## config.mk

```make
export PLATFORM = asap7
export DESIGN_NAME = add_sub_serial_p
export DESIGN_NICKNAME = d
export VERILOG_FILES = /design/src/rtl/add_sub_serial_p.sv
export SDC_FILE = /design/constraint.sdc
export NUM_CORES = 1
export LEC_CHECK = 0
export BUFFER_PORTS_ARGS = -buffer_cell BUFx2_ASAP7_75t_R
export CAP_MARGIN = 30
export CORE_MARGIN = 1
export CORE_UTILIZATION = 40
export CORNER = WC
export CTS_BUF_LIST = BUFx4_ASAP7_75t_R
export DETAILED_ROUTE_END_ITERATION = 10
export GPL_ROUTABILITY_DRIVEN = 0
export GPL_TIMING_DRIVEN = 0
export RECOVER_POWER = 100
export SLEW_MARGIN = 20
export SYNTH_ARGS = -nofsm -noshare
export SYNTH_HDL_FRONTEND = slang
export SYNTH_SLANG_ARGS = --single-unit
```

## constraint.sdc

```tcl
# times in ps, capacitances in fF
create_clock -name clk -period 540 [get_ports clk]
set_clock_uncertainty 5 [all_clocks]
set_input_delay 27 -clock clk [delete_from_list [all_inputs] [get_ports clk]]
set_output_delay 27 -clock clk [all_outputs]
set_load 2 [all_outputs]
```

## src/rtl/add_sub_serial_p.sv

```systemverilog
// Digit-serial adder/subtractor with masked operand capture.
// Processes DIGIT bits per cycle, LSB digit first, after an optional setup delay.
module add_sub_serial_p #(
   parameter int unsigned WIDTH = 8,
   parameter int unsigned DIGIT = 1,
   parameter int unsigned PRE_CYCLES = 1,
   parameter logic [WIDTH-1:0] A_MASK = '0,
   parameter logic [WIDTH-1:0] B_MASK = '0
) (
   input  logic             clk,
   input  logic             rst,
   input  logic             start,
   input  logic [WIDTH-1:0] a,
   input  logic [WIDTH-1:0] b,
   input  logic             sub,
   input  logic             cin,
   output logic [WIDTH-1:0] out,
   output logic             cout,
   output logic             ovf,
   output logic             busy,
   output logic             done
);

   localparam int unsigned N  = WIDTH / DIGIT;
   localparam int unsigned CW = $clog2(N + 16);
   localparam logic [CW-1:0] N_LAST = CW'(N - 1);
   localparam logic [CW-1:0] PRE_LAST =
      CW'((PRE_CYCLES == 0) ? 0 : PRE_CYCLES - 1);

   typedef enum logic [1:0] {
      S_IDLE,
      S_SETUP,
      S_ADD,
      S_DONE
   } state_t;

   state_t state, state_nx;
   logic [CW-1:0] count, count_nx;
   logic accept;

   logic [WIDTH-1:0] a_reg, b_reg;
   logic carry;
   logic [DIGIT:0] s;
   logic msb_cin;
   logic [WIDTH-1:0] out_nx;

   // state and step counter register
   always_ff @(posedge clk or posedge rst) begin
      if (rst) begin
         state <= S_IDLE;
         count <= '0;
      end else begin
         state <= state_nx;
         count <= count_nx;
      end
   end

   // next-state, counter and accept decode
   always_comb begin
      state_nx = state;
      count_nx = count;
      accept   = 1'b0;
      unique case (state)
         S_IDLE, S_DONE: begin
            if (start) begin
               accept   = 1'b1;
               count_nx = '0;
               state_nx = (PRE_CYCLES == 0) ? S_ADD : S_SETUP;
            end
         end
         S_SETUP: begin
            if (count == PRE_LAST) begin
               state_nx = S_ADD;
               count_nx = '0;
            end else begin
               count_nx = count + 1'b1;
            end
         end
         S_ADD: begin
            if (count == N_LAST) begin
               state_nx = S_DONE;
               count_nx = '0;
            end else begin
               count_nx = count + 1'b1;
            end
         end
         default: begin
            state_nx = S_IDLE;
            count_nx = '0;
         end
      endcase
   end

   // one digit of the sum; the top sum bit recovers the carry into the MSB
   always_comb begin
      s = {1'b0, a_reg[DIGIT-1:0]}
        + {1'b0, b_reg[DIGIT-1:0]}
        + {{DIGIT{1'b0}}, carry};
      msb_cin = s[DIGIT-1] ^ a_reg[DIGIT-1] ^ b_reg[DIGIT-1];
      out_nx = (out >> DIGIT)
             | (WIDTH'(s[DIGIT-1:0]) << (WIDTH - DIGIT));
   end

   // operand capture and serial datapath
   always_ff @(posedge clk or posedge rst) begin
      if (rst) begin
         a_reg <= '0;
         b_reg <= '0;
         carry <= 1'b0;
         out   <= '0;
         cout  <= 1'b0;
         ovf   <= 1'b0;
      end else if (accept) begin
         a_reg <= a ^ A_MASK;
         b_reg <= (b ^ B_MASK) ^ {WIDTH{sub}};
         carry <= cin ^ sub;
         out   <= '0;
         cout  <= 1'b0;
         ovf   <= 1'b0;
      end else if (state == S_ADD) begin
         a_reg <= a_reg >> DIGIT;
         b_reg <= b_reg >> DIGIT;
         carry <= s[DIGIT];
         out   <= out_nx;
         if (count == N_LAST) begin
            cout <= s[DIGIT];
            ovf  <= msb_cin ^ s[DIGIT];
         end
      end
   end

   assign busy = (state == S_SETUP) || (state == S_ADD);
   assign done = (state == S_DONE);

endmodule

```

==> results of run 1 <==
## final timing paths
| check | from | endpoint | slack (ps) | depth (start not counted) |
|---|---|---|---|---|
| setup / recovery | state[1]$_DFFE_PP0P_ | a_reg[7]$_DFFE_PP0P_ | 109 | 6 |
| min in group asynchronous | rst | count[1]$_DFFE_PP0P_ | 21 | 4 |
| hold reg to reg | b_reg[6]$_DFFE_PP0P_ | b_reg[6]$_DFFE_PP0P_ | 80 | 1 |
| setup reg to reg | state[1]$_DFFE_PP0P_ | a_reg[7]$_DFFE_PP0P_ | 109 | 6 |
| hold / removal | a[1] | a_reg[1]$_DFFE_PP0P_ | 2 | 3 |
| max in group asynchronous | rst | a_reg[4]$_DFFE_PP0P_ | 307 | 6 |
## through the flow
stage	setup WS (ps)	std cells	area (um^2)	hold slack [ps]
3_3_place_gp	147	303	32.7	58.2
6_report	109	328	34.5	1.68
3_5_place_dp	146	305	33.1	43.5
5_1_grt	81.3	328	34.5	0.393
2_1_floorplan	160	212	28.7	32.6
4_1_cts	143	327	34.8	0.468
## area by class of cell
cell class | count | share of cell area
multi-input combinational | 108 | 0.349
sequential | 34 | 0.374
tap | 60 | 0.0507
timing repair buffer | 48 | 0.101
tie | 34 | 0.0431
clock inverter | 3 | 0.00592
buffer | 13 | 0.0321
clock buffer | 5 | 0.0148
inverter | 23 | 0.0292
## cells in the mapped netlist, drive strengths merged
master,number
OR4,2
MAJ,1
INV,23
OR2,1
NAND3,1
AO32,1
OR3,4
XNOR2,4
BUF,13
NAND2,8
OA21,2
AO21,20
AND5,1
DFFASRHQN,34
AND2,4
NOR2,10
AND3,18
OA22,1
AO221,8
OA211,2
TIEHI,1
OAI21,5
AOI211,6
XOR2,8
FA,1
## worst max-delay path, stage by stage, from the launching register on
cell and delay (ps):
DFFASRHQNx1 84, BUFx2 51, INVx1 60, NAND2x1 69
BUFx3 62, AND3x1 45, AO21x1 25
## power by group through the flow
stage          sequential, mW  combinational, mW  clock, mW
3_5_place_dp           0.0998              0.143          0
5_1_grt                0.0993              0.148     0.0373
3_3_place_gp           0.0999              0.142          0
6_report               0.0980              0.140     0.0350
4_1_cts                0.0985              0.145     0.0361
2_1_floorplan          0.0979              0.123          0
## layer usage
metal / up-vias / global-route usage
M4: 19 / 0.0235
M1: 742 / -
M3: 79 / 0.109
M6: 0 / 0
M5: 0 / 0.0166
M7: - / 0
M2: 1053 / 0.139
## logic make-up (layout without fill, tap and decap cells)
| logic type | Yosys count | after routing | synth area share |
|---|---|---|---|
| buffers and inverters | 36 | 92 | 0.0850 |
| other | 1 | 34 | 0.00160 |
| XOR/XNOR | 12 | 12 | 0.0706 |
| flip-flops | 34 | 34 | 0.472 |
| AO/OA/AOI/OAI | 45 | 45 | 0.192 |
| AND/OR/NAND/NOR | 49 | 49 | 0.166 |
| adder cells (fa/ha/maj) | 2 | 2 | 0.0123 |
## repair_timing
| item | 4_1_cts | 5_1_grt |
|---|---|---|
| hold buffers | 14 | 1 |
| gates resized for setup | 0 | 0 |
| endpoints found under the hold margin | 19 | 1 |
| setup endpoints to repair | 0 | 0 |
==> results.md, run 1 <==
| Result | This run |
|---|---|
| Run status | finished, final reports clean |
| Multi-input logic area | 12.0 um^2 |
| Global-route wire length before repair | 772 um |
| Top Ports | 33 |
| Most area-consuming cells after synthesis | DFFASRHQNx1, AO21x1, AND3x1 |
| Row Count | 30 |
| Layout filler cell count | 399 |
| Uppermost routed layer | M5 |
| Number of warnings issued by yosys | 1 |
| Type of destination of the critical path | flop |
| Share of the core filled with cells | 0.519 |
| Overall Global Routing Usage | 0.0586 |
| Min Tclk post-route | 431 ps |
| Cell type contributing the most total cell area after synthesis | DFFASRHQNx1 |
| Switch share | 0.389 |
| Number of DRC violations after detailed routing | 0 |
| Clock share of power | 0.128 |
| Arrival time worst endpoint | 478 ps |
| CTS buffer count | 5 |
| Worst setup SP type | flop |
| Bufs on Longest Clock Path | 2 |
| Final setup violation count | 0 |
| Clock network latency to the later pin of the worst-skew pair | 79 ps |
| Final slew viol count | 0 |
| Synth-to-Final Area Change | 26.4% |
| Via count of the first global-routing pass | 1772 |
| Layout cell share with drive strength beyond 1 | 0.347 |
| Combinational power share | 0.512 |
| Setup TNS Final | 0 ps |
| Net count of the finished layout | 289 |
| Post-route clock period utilization | 0.799 |
| Synthesized instance count | 179 |
| Die H | 10.3 um |
| Total internal power | 0.166 mW |
| Static Leak | 322 nW |
| Power per Cell Area | 7910 nW/um^2 |
| Count of routing violations after the opening detailed-route iteration | 25 |
| Clock-pin slew on the worst setup and hold paths | 33 ps |
| Seq pwr share | 0.359 |
| Final Power | 0.273 mW |
| Width of the die | 10.3 um |
| Clock root buffer | BUFx4 |
| Synthesis-stage register bit count | 34 |
| Max Cap Violations | 0 |
| Number of antenna cells inserted | 0 |
| Worst slew margin | 0.582 |
| RSZ-0062 raised after global routing | no |
| Largest vdd supply drop | 2380 uV |
| WL M3 | 217 um |
| H-Tree Level Count | 2 |
| Share of synthesized area occupied by flip-flops and latches | 0.472 |
| Sum of overflow across all layers after global routing | 0 |
| Area share of the largest cell type after synthesis | 0.472 |
| Worst Path Class, Setup | reg -> reg |
| Critical path data required time | 587 ps |
| HPWL Detailed | 356 um |
| Detail-routed via count per cell | 5.77 |
| Transition time at the pin with the least slew margin | 134 ps |
| Clock sink total | 34 |
| Synth Cell Area | 27.3 um^2 |
| Area taken by flip-flops and latches | 12.9 um^2 |
| Input/output buffers | 31 |
| CP Max Fanout | 10 |
| Starting density of the core | 0.410 |
| Number of hold violations in the final report | 0 |
| Remaining number of nets flagged by the antenna check after routing | 0 |
| Most common cell after layout, fill and taps aside | BUFx2 |
| Area enclosed by the die boundary | 105 um^2 |
| Synth Area per Inst | 0.152 um^2 |
| Maximum number of pins on one net before global-route repair | 17 |
| Placeable Area | 66.5 um^2 |
| Total Wirelength | 472 um |
| Class of the tightest hold or removal check | in -> reg |
| Avg WL per Cell | 1.44 um |
| Vias post-DR | 1893 |
| Count of cell types in the netlist | 30 |
| Iteration count of the initial detailed-routing pass | 2 |
| TritonCTS clock tree | done |
| Setup Fix Bufs, Post-CTS | 0 |
| DR WL M4 | 38 um |
| Power spent charging and discharging nets | 0.106 mW |
| Highest clock rate | 2.32 GHz |
| Most frequent cells in the layout | BUFx2, DFFASRHQNx1, TIEHIx1 |
| M2 wire length | 200 um |
Note: power is estimated with default switching activity, not from simulation.
==> run 2, diff against run 1 <==
Settings changed: ABC_AREA set to 1.
Clock period 540 ps to 398 ps, I/O delays scaled along.
==> results.md, run 2 <==
| Result | This run | Delta |
|---|---|---|
| CP Max Fanout | 10 | unchanged |
| Final slew viol count | 0 | unchanged |
| Post-route clock period utilization | 0.960 | +0.161 |
| Layout filler cell count | 406 | +1.8% |
| Worst Hold Path EP | b_reg[0]$_DFFE_PP0P_ |  |
| Cell type contributing the most total cell area after synthesis | DFFASRHQNx1 |  |
| Width of the die | 10.6 um | +3.8% |
| Synthesized instance count | 198 | +11% |
| Area taken by flip-flops and latches | 12.9 um^2 | unchanged |
| TritonCTS clock tree | done |  |
| Dominant combinational cell family by area after synthesis | compound AO/OA/AOI/OAI gates |  |
| Synth async-reset ratio | 1.00 | unchanged |
| Power per Cell Area | 10800 nW/um^2 | +36% |
| Detail-routed via count per cell | 5.58 | -3.3% |
| H-Tree Level Count | 2 | unchanged |
| Critical path data required time | 440 ps | -147 ps |
| Layout cell share with drive strength beyond 1 | 0.339 | -0.00820 |
| Final worst-path setup slack | 16.1 ps | -92.5 ps |
| Synth Area per Inst | 0.151 um^2 | -0.85% |
| Input/output buffers | 30 | -3.2% |
| Busiest layer in global routing | M2 |  |
| M2 track demand over resource in global routing | 0.135 | -0.00477 |
| Via count of the first global-routing pass | 2033 | +15% |
| Global-route wire length before repair | 892 um | +16% |
| Share of the core filled with cells | 0.538 | +0.0196 |
| Synth-to-Final Area Change | 29.3% |  |
| Most frequent cells in the layout | BUFx2, DFFASRHQNx1, TIEHIx1 |  |
| RSZ-0062 raised after global routing | no |  |
| Static Leak | 371 nW | +15% |
| CP max-delay cell | DFFASRHQNx1 |  |
| Run status | finished with violations |  |
| Worst-case register-to-register setup slack | 16 ps | -92 ps |
| Arrival time worst endpoint | 424 ps | -54 ps |
| Total Wirelength | 507 um | +7.4% |
| WHS Path Cells | 4 | +1 |
| Global routing M4 resource utilization | 0.0231 | -0.000408 |
| Die H | 10.6 um | +3.8% |
| Most area-consuming cells after synthesis | DFFASRHQNx1, OAI21x1, NOR2x1 |  |
| M3 track utilization from global routing | 0.122 | +0.0139 |
| Reg-to-reg startpoint | state[0]$_DFFE_PP0P_ |  |
| Avg WL per Cell | 1.39 um | -3.7% |
| Area of placed instances | 35.7 um^2 | +7.9% |
| Multi-input logic area | 14.0 um^2 | +17% |
| Area enclosed by the die boundary | 113 um^2 | +7.7% |
| Worst setup SP type | flop |  |
| Clock sink total | 34 | unchanged |
| Synth top cells by count | DFFASRHQNx1, INVx1, OAI21x1, NOR2x1, NAND2x1 |  |
| CTS buffer count | 5 | unchanged |
| Number of antenna cells inserted | 0 | unchanged |
| Basic-gate share of the synthesized area counting and, or, nand and nor cells | 0.163 | -0.00292 |
| Overall Global Routing Usage | 0.0609 | +0.00234 |
| Net count of the finished layout | 326 | +13% |
| Synth Cell Area | 29.9 um^2 | +9.7% |
| Type of destination of the critical path | flop |  |
| Bufs on Longest Clock Path | 2 | unchanged |
| Synthesized-area fraction occupied by adder cells | 0.00682 | -0.00547 |
| Remaining number of nets flagged by the antenna check after routing | 0 | unchanged |
| Largest vdd supply drop | 2750 uV | +15% |
| Number of warnings issued by yosys | 1 | unchanged |
| Worst hold-check slack | -0.276 ps | -1.96 ps |
| Synthesis-stage register bit count | 34 | unchanged |
| Highest clock rate | 2.62 GHz | +13% |
| Top Ports | 33 | unchanged |
| Clock-pin slew on the worst setup and hold paths | 33 ps | about the same |
| Final setup violation count | 0 | unchanged |
| Share of synthesized area occupied by flip-flops and latches | 0.431 | -0.0417 |
| HPWL Detailed | 374 um | +5.1% |
| Sum of overflow across all layers after global routing | 0 | unchanged |
| Starting density of the core | 0.416 | +0.00601 |
| Maximum number of pins on one net before global-route repair | 14 | -3 |
| Number of DRC violations after detailed routing | 0 | unchanged |
| Xor and xnor fraction of the mapped netlist area | 0.0750 | +0.00450 |
| Most numerous cell in the Yosys netlist | DFFASRHQNx1 |  |
| Area share of the largest cell type after synthesis | 0.431 | -0.0417 |
| Post-place setup slack | -18.1 ps | -164 ps |
| Setup TNS Final | 0 ps | unchanged |
| Design area | 38.7 um^2 | +12% |
| Row Count | 31 | +3.3% |
| Failing checks | hold timing |  |
| Iteration count of the initial detailed-routing pass | 2 | unchanged |
| Transition time at the pin with the least slew margin | 96.9 ps | -36.9 ps |
| Max Cap Violations | 0 | unchanged |
| Launch point of the worst hold path | b[0] |  |
| Cell Chain, Critical Path | BUFx6f > INVx4 > NOR2x2 > INVx8 > OA21x2 > BUFx12f > INVx8 > BUFx12f > OAI22x1 |  |
| Placeable Area | 71.9 um^2 | +8.1% |
| Class of the tightest hold or removal check | in -> reg |  |
| Min Tclk post-route | 382 ps | -49.5 ps |
| Vias post-DR | 2042 | +7.9% |
| Count of cell types in the netlist | 26 | -13% |
| Count of routing violations after the opening detailed-route iteration | 35 | +40% |
| Reg2reg path depth | 9 | +3 |
| Number of hold violations in the final report | 1 | +1 |
| Longest individual stage delay on the worst path | 96 ps | +12 ps |
| Most used flip-flop cell after synthesis | DFFASRHQNx1 |  |
| Capturing point of the worst reg2reg path | b_reg[7]$_DFFE_PP0P_ |  |
| Clock network latency to the later pin of the worst-skew pair | 79 ps | about the same |
| Post-synthesis compound-gate area fraction | 0.225 | +0.0322 |
| Most common cell after layout, fill and taps aside | BUFx2 |  |
| Clock root buffer | BUFx4 |  |
| Worst Path Class, Setup | reg -> reg |  |
| Worst slew margin | 0.697 | +0.115 |
[run 2: repair_timing]
item                                   CTS  global route
setup buffers                            3             2
endpoints found under the hold margin   27             0
resized for setup                        0             0
pin swaps                                2             1
hold buffers                            29             0
setup endpoints to repair               14            13
cloned                                   0             0
[run 2: how the worst max path moves through the flow]
stage	from	slack (ps)	end	cells after the start
finish	state[0]$_DFFE_PP0P_	16	b_reg[7]$_DFFE_PP0P_	9
global route	state[0]$_DFFE_PP0P_	0.5	count[3]$_DFFE_PP0P_	6
CTS	state[0]$_DFFE_PP0P_	4	a_reg[2]$_DFFE_PP0P_	6
detailed placement	state[0]$_DFFE_PP0P_	-18	a_reg[7]$_DFFE_PP0P_	9
global placement	state[0]$_DFFE_PP0P_	-16	b_reg[7]$_DFFE_PP0P_	9
floorplan	state[0]$_DFFE_PP0P_	7	a_reg[7]$_DFFE_PP0P_	9
[run 2: stage by stage]
stage	hold WS, ps	power, mW	std cells
2_1_floorplan	18.4	0.333	231
3_3_place_gp	47.2	0.362	323
3_5_place_dp	37.4	0.365	325
4_1_cts	0.391	0.416	364
5_1_grt	1.54	0.436	366
6_report	-0.276	0.417	366
[run 2: per-layer routing]
metal,share of wire,vias up,routed length [um]
M7,0,-,0
M6,0,0,0
M5,0.032,0,16
M4,0.081,18,41
M3,0.48,75,245
M2,0.40,1148,204
M1,-,801,-
[run 2: power breakdown]
part           leakage (nW)  total (mW)  switching (mW)  internal, mW
sequential             73.1       0.129          0.0210         0.108
clock                  9.67      0.0456          0.0268        0.0188
combinational           288       0.242           0.143        0.0984
[run 2: cell type report]
type	count	share of cell area
Clock inverter	2	0.00302
Sequential cell	34	0.333
Inverter	35	0.0475
Multi-Input combinational cell	120	0.363
Clock buffer	5	0.0132
Tap cell	62	0.0467
Tie cell	34	0.0384
Buffer	8	0.0286
Timing Repair Buffer	66	0.126
[run 2: worst max-delay path: cells and delay by family, from the launching register on]
family                 cells  cell delay, ps
AOI/OAI and AO/OA          2              63
buffers and inverters      6             155
DFF                        1              96
and+or+nand+nor            1              23
[run 2: cells by family after synthesis]
logic type,Yosys count
other,1
buffers and inverters,43
flip-flops,34
AO/OA/AOI/OAI,54
XOR/XNOR,14
AND/OR/NAND/NOR,51
adder cells (fa/ha/maj),1
==> run 3, diff against run 2 <==
Settings changed: ABC_AREA 1 to unset, MAX_ROUTING_LAYER set to M5.
==> results.md, run 3 (synthesized netlist as in run 1, its figures left out) <==
| Result | This run | Delta |
|---|---|---|
| Largest vdd supply drop | 3320 uV | +21% |
| Net count of the finished layout | 304 | -6.7% |
| Worst hold-check slack | 3.48 ps | +3.75 ps |
| M2 track demand over resource in global routing | 0.144 | +0.00989 |
| Remaining number of nets flagged by the antenna check after routing | 0 | unchanged |
| Total Wirelength | 485 um | -4.3% |
| Worst Hold Path EP | b_reg[7]$_DFFE_PP0P_ |  |
| Total internal power | 0.231 mW | +2.6% |
| Seq pwr share | 0.354 | +0.044 |
| Critical path launch point | count[1]$_DFFE_PP0P_ |  |
| Via count of the first global-routing pass | 1860 | -8.5% |
| Bufs on Longest Clock Path | 2 | unchanged |
| Post-route clock period utilization | 0.971 | +0.0108 |
| Switch share | 0.387 | -0.0711 |
| Vias post-DR | 1922 | -5.9% |
| WHS Path Cells | 3 | -1 |
| Setup TNS Final | 0 ps | unchanged |
| Worst slew margin | 0.658 | -0.0396 |
| Final setup violation count | 0 | unchanged |
| Launch point of the worst hold path | sub |  |
| M3 track utilization from global routing | 0.113 | -0.00965 |
| Worst Path Class, Setup | reg -> reg |  |
| Clock-pin slew on the worst setup and hold paths | 34 ps | about the same |
| Row Count | 30 | -3.2% |
| Overall Global Routing Usage | 0.0787 | +0.0177 |
| Static Leak | 342 nW | -7.7% |
| Placeable Area | 66.5 um^2 | -7.5% |
| Most common cell after layout, fill and taps aside | BUFx2 |  |
| Clock share of power | 0.127 | +0.017 |
| DR WL M4 | 32 um | -22% |
| Layout filler cell count | 398 | -2.0% |
| Worst-case register-to-register setup slack | 12 ps | -4 ps |
| Reg-to-reg startpoint | count[1]$_DFFE_PP0P_ |  |
| Global-route wire length before repair | 799 um | -10% |
| Type of destination of the critical path | flop |  |
| Count of routing violations after the opening detailed-route iteration | 44 | +26% |
| Busiest layer in global routing | M2 |  |
| RSZ-0062 raised after global routing | no |  |
| Input/output buffers | 31 | +3.3% |
| Capturing point of the worst reg2reg path | cout$_DFFE_PP0P_ |  |
| Clock network latency to the later pin of the worst-skew pair | 79 ps | about the same |
| Global routing M4 resource utilization | 0.0199 | -0.00318 |
| WL M3 | 222 um | -9.4% |
| Final slew viol count | 0 | unchanged |
| Critical path data required time | 448 ps | +8 ps |
| Most frequent cells in the layout | BUFx2, DFFASRHQNx1, TIEHIx1 |  |
| Reg2reg path depth | 5 | -4 |
| Synth-to-Final Area Change | 31.3% |  |
| Power spent charging and discharging nets | 0.146 mW | -23% |
| Die H | 10.3 um | -3.7% |
| Detail-routed via count per cell | 5.60 | +0.43% |
| Iteration count of the initial detailed-routing pass | 3 | +1 |
| HPWL Detailed | 356 um | -4.9% |
| H-Tree Level Count | 2 | unchanged |
| Sum of overflow across all layers after global routing | 0 | unchanged |
| Number of DRC violations after detailed routing | 0 | unchanged |
| Clock root buffer | BUFx4 |  |
| Highest clock rate | 2.59 GHz | -1.1% |
| Layout cell share with drive strength beyond 1 | 0.389 | +0.0499 |
| CTS buffer count | 5 | unchanged |
| Combinational power share | 0.519 | -0.061 |
| Min Tclk post-route | 386 ps | +4.32 ps |
| Power per Cell Area | 10600 nW/um^2 | -2.0% |
| Number of hold violations in the final report | 0 | -1 |
| Width of the die | 10.3 um | -3.7% |
| TritonCTS clock tree | done |  |
| Max Cap Violations | 0 | unchanged |
| Clock sink total | 34 | unchanged |
| Arrival time worst endpoint | 436 ps | +12 ps |
| Number of antenna cells inserted | 0 | unchanged |
| Maximum number of pins on one net before global-route repair | 17 | +3 |
| Design area | 35.8 um^2 | -7.4% |
| M2 wire length | 210 um | +2.9% |
| CP Max Fanout | 6 | -4 |
| Class of the tightest hold or removal check | in -> reg |  |
| Area enclosed by the die boundary | 105 um^2 | -7.2% |
| Worst setup SP type | flop |  |
| Run status | finished, final reports clean |  |
| Top Ports | 33 | unchanged |
| Transition time at the pin with the least slew margin | 110 ps | +12.7 ps |
| Area of placed instances | 33.1 um^2 | -7.3% |
| Avg WL per Cell | 1.41 um | +2.1% |
| Starting density of the core | 0.410 | -0.00601 |
==> run 3: cell count changes in the layout (fill, tap and decap cells not counted), moves of 4 or more <==
cell	delta
AO21x1	+19
OAI21x1	-18
AND3x1	+15
AOI21x1	-13
NAND2x1	-12
NOR2x1	-12
INVx1	-9
OAI22x1	-9
AO221x1	+8
AOI22x1	-7
AOI211x1	+6
OR3x1	+4
==> run 3: layout make-up <==
| cell class | instances | area, um^2 | area share |
|---|---|---|---|
| plain buffers | 13 | 1.27 | 0.0354 |
| well taps | 60 | 1.75 | 0.0489 |
| repair buffers | 63 | 4.59 | 0.128 |
| clock buffers | 5 | 0.510 | 0.0143 |
| tie cells | 34 | 1.49 | 0.0415 |
| inverters | 23 | 1.02 | 0.0285 |
| clock inverters | 3 | 0.204 | 0.00570 |
| multi-input cells | 108 | 12.1 | 0.338 |
| flip-flops and latches | 34 | 12.9 | 0.360 |
==> run 3: metal layers <==
layer	share of wire	vias up
M7	0	-
M6	0	0
M5	0.039	0
M4	0.066	19
M3	0.46	78
M2	0.43	1053
M1	-	772
==> run 3: worst max-delay path by stage <==
stage	to	slack, ps	depth (start not counted)
after floorplan	ovf$_DFFE_PP0P_	18	6
after global placement	ovf$_DFFE_PP0P_	4	5
after detailed placement	ovf$_DFFE_PP0P_	4	5
after CTS	ovf$_DFFE_PP0P_	1	6
after global routing	a_reg[7]$_DFFE_PP0P_	4	6
final	cout$_DFFE_PP0P_	12	5
==> run 3: power by group through the flow <==
stage               Combinational [mW]  Clock (mW)  Sequential, mW
CTS                              0.198      0.0490           0.134
finish                           0.196      0.0480           0.134
detailed placement               0.194           0           0.135
global route                     0.208      0.0509           0.136
floorplan                        0.166           0           0.133
global placement                 0.192           0           0.136
==> run 3: critical path, cell delays in order, from the launching register on <==
cell         delay [ps]
DFFASRHQNx1         123
OR3x1                68
OR4x1                75
BUFx2                43
OAI21x1              12
OA21x2               34
==> run 3: through the flow <==
stage                     std cells  setup WS, ps   util  power, mW
after floorplan                 212          18.4      -      0.299
after global placement          303          4.48  0.492      0.327
after detailed placement        305          4.00  0.498      0.329
after CTS                       342          1.29  0.540      0.381
after global routing            343          3.78  0.539      0.395
final                           343          11.7  0.539      0.378
==> run 3: repair_timing <==
action / 4_1_cts / 5_1_grt
setup buffers: 0 / 1
endpoints found under the hold margin: 35 / 0
hold buffers: 29 / 0
resized for setup: 0 / 1
setup endpoints to repair: 0 / 2
